[src/rtl/alu_sched_pkg.sv]
// Shared types and constants for the round-robin ALU scheduler.
package alu_sched_pkg;

  typedef enum logic [1:0] {
    IDLE = 2'd0,
    EXEC = 2'd1,
    RESP = 2'd2
  } state_t;

  localparam int unsigned OP_W   = 4;
  localparam int unsigned FLAG_W = 4;

  localparam logic [OP_W-1:0] ALU_OP_MAX  = 4'h9;
  localparam logic [OP_W-1:0] ALU_OP_SAFE = 4'h0;

  // Bit positions inside the {N,Z,C,V} flag nibble
  localparam int unsigned FLAG_N = 3;
  localparam int unsigned FLAG_Z = 2;
  localparam int unsigned FLAG_C = 1;
  localparam int unsigned FLAG_V = 0;

  function automatic logic op_illegal(input logic [OP_W-1:0] op);
    return (op > ALU_OP_MAX);
  endfunction

endpackage

[src/rtl/alu_scheduler_if.sv]
// Request/response channels between ALU clients and the scheduler.
interface alu_scheduler_if #(
  parameter int unsigned N    = 4,
  parameter int unsigned NREQ = 4
);
  localparam int unsigned IDW = (NREQ > 1) ? $clog2(NREQ) : 1;

  logic [NREQ-1:0]         req_valid;
  logic [NREQ-1:0]         req_ready;
  logic [NREQ-1:0][N-1:0]  req_a;
  logic [NREQ-1:0][N-1:0]  req_b;
  logic [NREQ-1:0][3:0]    req_op;

  logic                    rsp_valid;
  logic                    rsp_ready;
  logic [IDW-1:0]          rsp_id;
  logic [N-1:0]            rsp_result;
  logic [3:0]              rsp_flags;
  logic                    rsp_err;

  modport master (
    output req_valid, req_a, req_b, req_op, rsp_ready,
    input  req_ready, rsp_valid, rsp_id, rsp_result, rsp_flags, rsp_err
  );

  modport slave (
    input  req_valid, req_a, req_b, req_op, rsp_ready,
    output req_ready, rsp_valid, rsp_id, rsp_result, rsp_flags, rsp_err
  );

endinterface

[src/rtl/alu_scheduler_rr_arbiter.sv]
// Combinational round-robin pick: first request at or after the pointer, wrapping.
module rr_arbiter #(
  parameter int unsigned NREQ = 4,
  localparam int unsigned IDW = (NREQ > 1) ? $clog2(NREQ) : 1
) (
  input  logic [NREQ-1:0] req_i,
  input  logic [IDW-1:0]  ptr_i,
  input  logic            en_i,
  output logic [NREQ-1:0] gnt_o,
  output logic [IDW-1:0]  idx_o
);

  logic           found;
  logic [IDW:0]   cand;

  always_comb begin
    gnt_o = '0;
    idx_o = '0;
    found = 1'b0;
    cand  = '0;
    for (int k = 0; k < int'(NREQ); k++) begin
      // One spare bit keeps ptr+k from overflowing before the modulo fold
      cand = {1'b0, ptr_i} + (IDW+1)'(k);
      if (cand >= (IDW+1)'(NREQ)) begin
        cand = cand - (IDW+1)'(NREQ);
      end
      if (en_i && !found && req_i[cand[IDW-1:0]]) begin
        found                 = 1'b1;
        gnt_o[cand[IDW-1:0]]  = 1'b1;
        idx_o                 = cand[IDW-1:0];
      end
    end
  end

endmodule

[src/rtl/alu_scheduler.sv]
// Shares one combinational ALU among NREQ requesters; round-robin grant,
// one settle cycle, then a tagged response held until consumed.
module alu_scheduler
  import alu_sched_pkg::*;
#(
  parameter int unsigned N    = 4,
  parameter int unsigned NREQ = 4
) (
  input  logic                clk,
  input  logic                rst,
  alu_scheduler_if.slave      bus,
  output logic [N-1:0]        alu_a,
  output logic [N-1:0]        alu_b,
  output logic [OP_W-1:0]     alu_ctrl,
  input  logic [N-1:0]        alu_result,
  input  logic [FLAG_W-1:0]   alu_flags
);

  localparam int unsigned IDW = (NREQ > 1) ? $clog2(NREQ) : 1;

  state_t              state_q, state_d;
  logic [IDW-1:0]      ptr_q, ptr_d;
  logic [IDW-1:0]      id_q, id_d;
  logic                err_q, err_d;
  logic [N-1:0]        a_q, a_d;
  logic [N-1:0]        b_q, b_d;
  logic [OP_W-1:0]     ctrl_q, ctrl_d;
  logic [N-1:0]        res_q, res_d;
  logic [FLAG_W-1:0]   flg_q, flg_d;
  logic                rsp_valid_q, rsp_valid_d;

  logic [NREQ-1:0]     gnt;
  logic [IDW-1:0]      gidx;
  logic                arb_en;
  logic                accept;

  // Grant only offered while idle and out of reset
  assign arb_en = (state_q == IDLE) && !rst;

  rr_arbiter #(.NREQ(NREQ)) u_arb (
    .req_i (bus.req_valid),
    .ptr_i (ptr_q),
    .en_i  (arb_en),
    .gnt_o (gnt),
    .idx_o (gidx)
  );

  assign accept = |(bus.req_valid & gnt);

  always_comb begin
    state_d     = state_q;
    ptr_d       = ptr_q;
    id_d        = id_q;
    err_d       = err_q;
    a_d         = a_q;
    b_d         = b_q;
    ctrl_d      = ctrl_q;
    res_d       = res_q;
    flg_d       = flg_q;
    rsp_valid_d = rsp_valid_q;

    unique case (state_q)
      IDLE: begin
        if (accept) begin
          a_d  = bus.req_a[gidx];
          b_d  = bus.req_b[gidx];
          id_d = gidx;
          if (op_illegal(bus.req_op[gidx])) begin
            ctrl_d = ALU_OP_SAFE;
            err_d  = 1'b1;
          end else begin
            ctrl_d = bus.req_op[gidx];
            err_d  = 1'b0;
          end
          state_d = EXEC;
        end
      end
      EXEC: begin
        res_d       = err_q ? '0 : alu_result;
        flg_d       = err_q ? '0 : alu_flags;
        rsp_valid_d = 1'b1;
        state_d     = RESP;
      end
      RESP: begin
        if (bus.rsp_ready) begin
          rsp_valid_d = 1'b0;
          ptr_d       = (id_q == IDW'(NREQ-1)) ? '0 : id_q + IDW'(1);
          state_d     = IDLE;
        end
      end
      default: begin
        state_d = IDLE;
      end
    endcase
  end

  always_ff @(posedge clk) begin
    if (rst) begin
      state_q     <= IDLE;
      ptr_q       <= '0;
      id_q        <= '0;
      err_q       <= 1'b0;
      a_q         <= '0;
      b_q         <= '0;
      ctrl_q      <= '0;
      res_q       <= '0;
      flg_q       <= '0;
      rsp_valid_q <= 1'b0;
    end else begin
      state_q     <= state_d;
      ptr_q       <= ptr_d;
      id_q        <= id_d;
      err_q       <= err_d;
      a_q         <= a_d;
      b_q         <= b_d;
      ctrl_q      <= ctrl_d;
      res_q       <= res_d;
      flg_q       <= flg_d;
      rsp_valid_q <= rsp_valid_d;
    end
  end

  assign bus.req_ready  = gnt;
  assign bus.rsp_valid  = rsp_valid_q;
  assign bus.rsp_id     = id_q;
  assign bus.rsp_result = res_q;
  assign bus.rsp_flags  = flg_q;
  assign bus.rsp_err    = err_q;

  assign alu_a    = a_q;
  assign alu_b    = b_q;
  assign alu_ctrl = ctrl_q;

endmodule

[src/flat_wrapper.sv]
// flat-port wrapper written by rule: the top's interface ports become plain ports
module alu_scheduler_flat import alu_sched_pkg::*;
#(
  parameter int unsigned N    = 4,
  parameter int unsigned NREQ = 4
)
  (clk, rst, alu_a, alu_b, alu_ctrl, alu_result, alu_flags, bus_req_valid, bus_req_a, bus_req_b, bus_req_op, bus_rsp_ready, bus_req_ready, bus_rsp_valid, bus_rsp_id, bus_rsp_result, bus_rsp_flags, bus_rsp_err);
  alu_scheduler_if #(.N(N), .NREQ(NREQ)) bus_i ();
  input  logic clk;
  input  logic rst;
  output logic [N-1:0] alu_a;
  output logic [N-1:0] alu_b;
  output logic [OP_W-1:0] alu_ctrl;
  input  logic [N-1:0] alu_result;
  input  logic [FLAG_W-1:0] alu_flags;
  input wire logic [$bits(bus_i.req_valid)-1:0] bus_req_valid;
  input wire logic [$bits(bus_i.req_a)-1:0] bus_req_a;
  input wire logic [$bits(bus_i.req_b)-1:0] bus_req_b;
  input wire logic [$bits(bus_i.req_op)-1:0] bus_req_op;
  input wire logic [$bits(bus_i.rsp_ready)-1:0] bus_rsp_ready;
  output wire logic [$bits(bus_i.req_ready)-1:0] bus_req_ready;
  output wire logic [$bits(bus_i.rsp_valid)-1:0] bus_rsp_valid;
  output wire logic [$bits(bus_i.rsp_id)-1:0] bus_rsp_id;
  output wire logic [$bits(bus_i.rsp_result)-1:0] bus_rsp_result;
  output wire logic [$bits(bus_i.rsp_flags)-1:0] bus_rsp_flags;
  output wire logic [$bits(bus_i.rsp_err)-1:0] bus_rsp_err;
  assign bus_i.req_valid = bus_req_valid;
  assign bus_i.req_a = bus_req_a;
  assign bus_i.req_b = bus_req_b;
  assign bus_i.req_op = bus_req_op;
  assign bus_i.rsp_ready = bus_rsp_ready;
  assign bus_req_ready = bus_i.req_ready;
  assign bus_rsp_valid = bus_i.rsp_valid;
  assign bus_rsp_id = bus_i.rsp_id;
  assign bus_rsp_result = bus_i.rsp_result;
  assign bus_rsp_flags = bus_i.rsp_flags;
  assign bus_rsp_err = bus_i.rsp_err;
  alu_scheduler #(.N(N), .NREQ(NREQ)) u_core (.clk(clk), .rst(rst), .bus(bus_i), .alu_a(alu_a), .alu_b(alu_b), .alu_ctrl(alu_ctrl), .alu_result(alu_result), .alu_flags(alu_flags));
endmodule
[config.mk]
export PLATFORM = asap7
export DESIGN_NAME = alu_scheduler_flat
export DESIGN_NICKNAME = d
export VERILOG_FILES = /design/src/rtl/alu_sched_pkg.sv /design/src/rtl/alu_scheduler_if.sv /design/src/rtl/alu_scheduler_rr_arbiter.sv /design/src/rtl/alu_scheduler.sv /design/src/flat_wrapper.sv
export SDC_FILE = /design/constraint.sdc
export NUM_CORES = 1
export LEC_CHECK = 0
export ABC_AREA = 1
export BUFFER_PORTS_ARGS = -buffer_cell BUFx2_ASAP7_75t_R
export CAP_MARGIN = 30
export CORE_MARGIN = 2.5
export CORE_UTILIZATION = 50
export CORNER = TC
export CTS_CLUSTER_DIAMETER = 10
export DETAILED_ROUTE_END_ITERATION = 10
export GPL_TIMING_DRIVEN = 0
export HOLD_SLACK_MARGIN = 6.0
export PLACE_DENSITY_LB_ADDON = 0.05
export SYNTH_ARGS = -nofsm -noshare
export SYNTH_HDL_FRONTEND = slang
export SYNTH_SLANG_ARGS = --single-unit
[constraint.sdc]
# times in ps, capacitances in fF
create_clock -name clk -period 470 [get_ports clk]
set_clock_uncertainty 20 [all_clocks]
set_input_delay 47 -clock clk [delete_from_list [all_inputs] [get_ports clk]]
set_output_delay 47 -clock clk [all_outputs]
set_load 0.5 [all_outputs]
==> reports/results.txt <==
pin count of the biggest net entering global routing: 17
Least-Margin Pin Slew: 65.1 ps
worst hold path class: in -> reg
Reg2Reg Launch Point: u_core.ptr_q[0]$_SDFFE_PP0P_
CTS clock-pin slew for the worst setup and hold paths: 48 ps
Max Clock Freq: 2230 MHz
synthesized area per cell: 0.113 µm²
Avg WL per Cell: 1.87 µm
Final ANT Viol Nets: 0
HP Start: bus_rsp_ready
post-DR vias/cell: 6.30
Die Ht: 13.7 µm
Crit Path Category: reg -> reg
outcome: finished, final reports clean
Placed Cells: 486
All-Layer GR Usage: 5.86%
hpwl dp: 793 µm
Hold Buf Count CTS: 3
Bufs on Longest Clock Path: 2
R2R setup slack: 22 ps
via count: 3107
net count after synthesis: 398
Setup Fix Bufs, Post-CTS: 0
Area after DPL: 46.2 µm²
post-CTS sizing: 0
total of max-cap violations: 0
fin cells: 493
maximum VDD drop: 2.35 mV
Leakage: 42.1 nW
most frequent cells in the layout: BUFx2, INVx1, AO21x1
clock sink count: 28
period utilization: 95.3%
Final Slew Violations: 0
PortBufs: 89
Seq/Total Area, Yosys: 21.5%
Hold Vio Cnt, Final: 0
power density over the cells: 9780 mW/mm²
Clk Latency, worst-skew pair: 54 ps
Worst setup EP type: flip-flop
setup TNS: 0 ps
final WL: 924 µm
Net count, final: 495
Cell Area, Synth: 37.9 µm²
# fillers: 474
worst-path maximum fanout: 10
vias in the first global route: 3059
Critical Path RT: 491 ps
root buffer cell: BUFx2
GR Overflow Total: 0
Ports: 91
worst hold slack: 8.79 ps
r2r endpoint: u_core.alu_ctrl[0]$_SDFFE_PP0P_
Multi-input gate area: 25.2 µm²
# setup viols final: 0
Cells after Synth: 335
pre-CTS WS: 29.4 ps
worst setup path endpoint: u_core.alu_ctrl[0]$_SDFFE_PP0P_
RePlAce Congestion: 0.541
fin area: 46.7 µm²
Die W: 13.7 µm
DRC Markers: 0
ant diodes: 0
share of cells above drive strength 1: 42.9%
CTS tree: built
Crit. Startpoint: u_core.ptr_q[0]$_SDFFE_PP0P_
fin worst setup slack: 22.1 ps
first-pass GRT wire length: 1470 µm
RSZ-0062 raised after global routing: no
core box area: 72.3 µm²
most common cell after layout, fill and taps aside: BUFx2
FF-to-FF path depth: 15
H-tree Lvls: 1
Unique masters post-synth: 28
sequential cell area: 8.16 µm²
initial DRC count: 97
Die Area: 188 µm²
CTS buffer count: 3
area growth from synthesis to layout: 23.2%
Arrival @ worst endpoint: 469 ps
Max-slew headroom: 79.7%
number of core rows: 31
Synth Warn #: 1
Setup crit start kind: flip-flop
#FFs+latches synth: 28
Final min period: 448 ps
Detailed Routing Iterations Pass 1: 3
Initial Util: 52.5%
per-layer routing:
metal | vias up | share of wire [%] | GRT usage, % | wire (µm)
M7 | - | 0 | 0 | 0
M6 | 0 | 0 | 0 | 0
M5 | 10 | 11 | 4.05 | 100
M4 | 85 | 7.9 | 1.75 | 73
M3 | 160 | 43 | 10.8 | 397
M2 | 1571 | 38 | 12.1 | 351
M1 | 1281 | - | - | -
where the power goes:
part           total, mW  internal [mW]  switching [mW]
logic              0.302          0.142           0.160
registers          0.125          0.116         0.00982
clock network     0.0295        0.00761          0.0219
total              0.457          0.265           0.192
sequential cells by signal, indices dropped and copies added, names as in the netlist:
register and flops:
u_core.bus.rsp_result 4, u_core.alu_b 4, u_core.bus.rsp_flags 4, u_core.ptr_q 2, u_core.bus.rsp_err 1, u_core.bus.rsp_valid 1
u_core.alu_ctrl 4, u_core.alu_a 4, u_core.bus.rsp_id 2, u_core.state_q 2
worst min path at each step:
stage	to	cells after the start	slack (ps)
floorplan	u_core.alu_ctrl[0]$_SDFFE_PP0P_	2	40
global placement	u_core.alu_ctrl[0]$_SDFFE_PP0P_	2	41
detailed placement	u_core.alu_ctrl[2]$_SDFFE_PP0P_	2	41
CTS	u_core.state_q[1]$_SDFFE_PP0P_	4	8
global route	u_core.state_q[1]$_SDFFE_PP0P_	4	7
finish	u_core.state_q[1]$_SDFFE_PP0P_	4	9
Yosys cell counts:
library cell | n | area share (%)
AO21x1 | 36 | 8.3
NOR2x1 | 29 | 6.7
INVx2 | 4 | 0.61
NAND2x1 | 30 | 6.9
OA21x2 | 18 | 4.8
NAND3x2 | 2 | 1.5
XNOR2x2 | 2 | 0.85
AND3x4 | 1 | 0.54
AND2x2 | 17 | 3.9
BUFx6f | 5 | 1.9
XOR2x1 | 1 | 0.46
OAI21x1 | 26 | 8.0
BUFx12f | 2 | 1.4
NAND2x2 | 9 | 3.5
OAI22x1 | 2 | 0.77
INVx4 | 1 | 0.23
AOI21x1 | 16 | 4.9
BUFx2 | 8 | 1.5
AND3x1 | 21 | 4.8
BUFx4f | 1 | 0.31
INVx3 | 1 | 0.19
OA211x2 | 10 | 3.1
BUFx3 | 3 | 0.69
INVx1 | 44 | 5.1
NAND3x1 | 10 | 4.2
DFFHQNx1 | 28 | 22
NOR3x1 | 3 | 1.3
NOR2x2 | 5 | 1.9
cell families (layout without fill, tap and decap cells):
| logic type | after synthesis | after routing | synth area share, % |
|---|---|---|---|
| buffers and inverters | 69 | 165 | 12.0 |
| and+or+nand+nor | 127 | 127 | 35.3 |
| AOI/OAI and AO/OA | 108 | 108 | 29.9 |
| xor gates and xnor gates | 3 | 3 | 1.31 |
| DFF | 28 | 28 | 21.5 |
worst max-delay path: stages (launching register included):
cell      delay, ps
DFFHQNx1         86
BUFx12f          31
XOR2x1           34
OAI21x1          22
NAND2x2          24
NAND2x2          18
NOR2x2           21
NAND2x2          17
INVx2            13
NOR2x2           13
NAND2x2          19
NOR2x2           31
BUFx6f           32
AOI21x1          18
OAI21x1          15
AOI21x1          14
through the flow:
step | util, % | power [mW]
6_report | 64.6 | 0.457
4_1_cts | 64.6 | 0.461
2_1_floorplan | - | 0.373
5_1_grt | 64.6 | 0.478
3_3_place_gp | 63.9 | 0.432
3_5_place_dp | 63.9 | 0.434
area by class of cell:
cell class / instances / area share, %
multi-input combinational: 238 / 54.0
sequential: 28 / 17.5
timing repair buffer: 92 / 14.3
inverter: 50 / 4.96
buffer: 19 / 4.74
tap: 62 / 3.87
clock buffer: 3 / 0.468
clock inverter: 1 / 0.156
(Power assumes the default switching activity.)
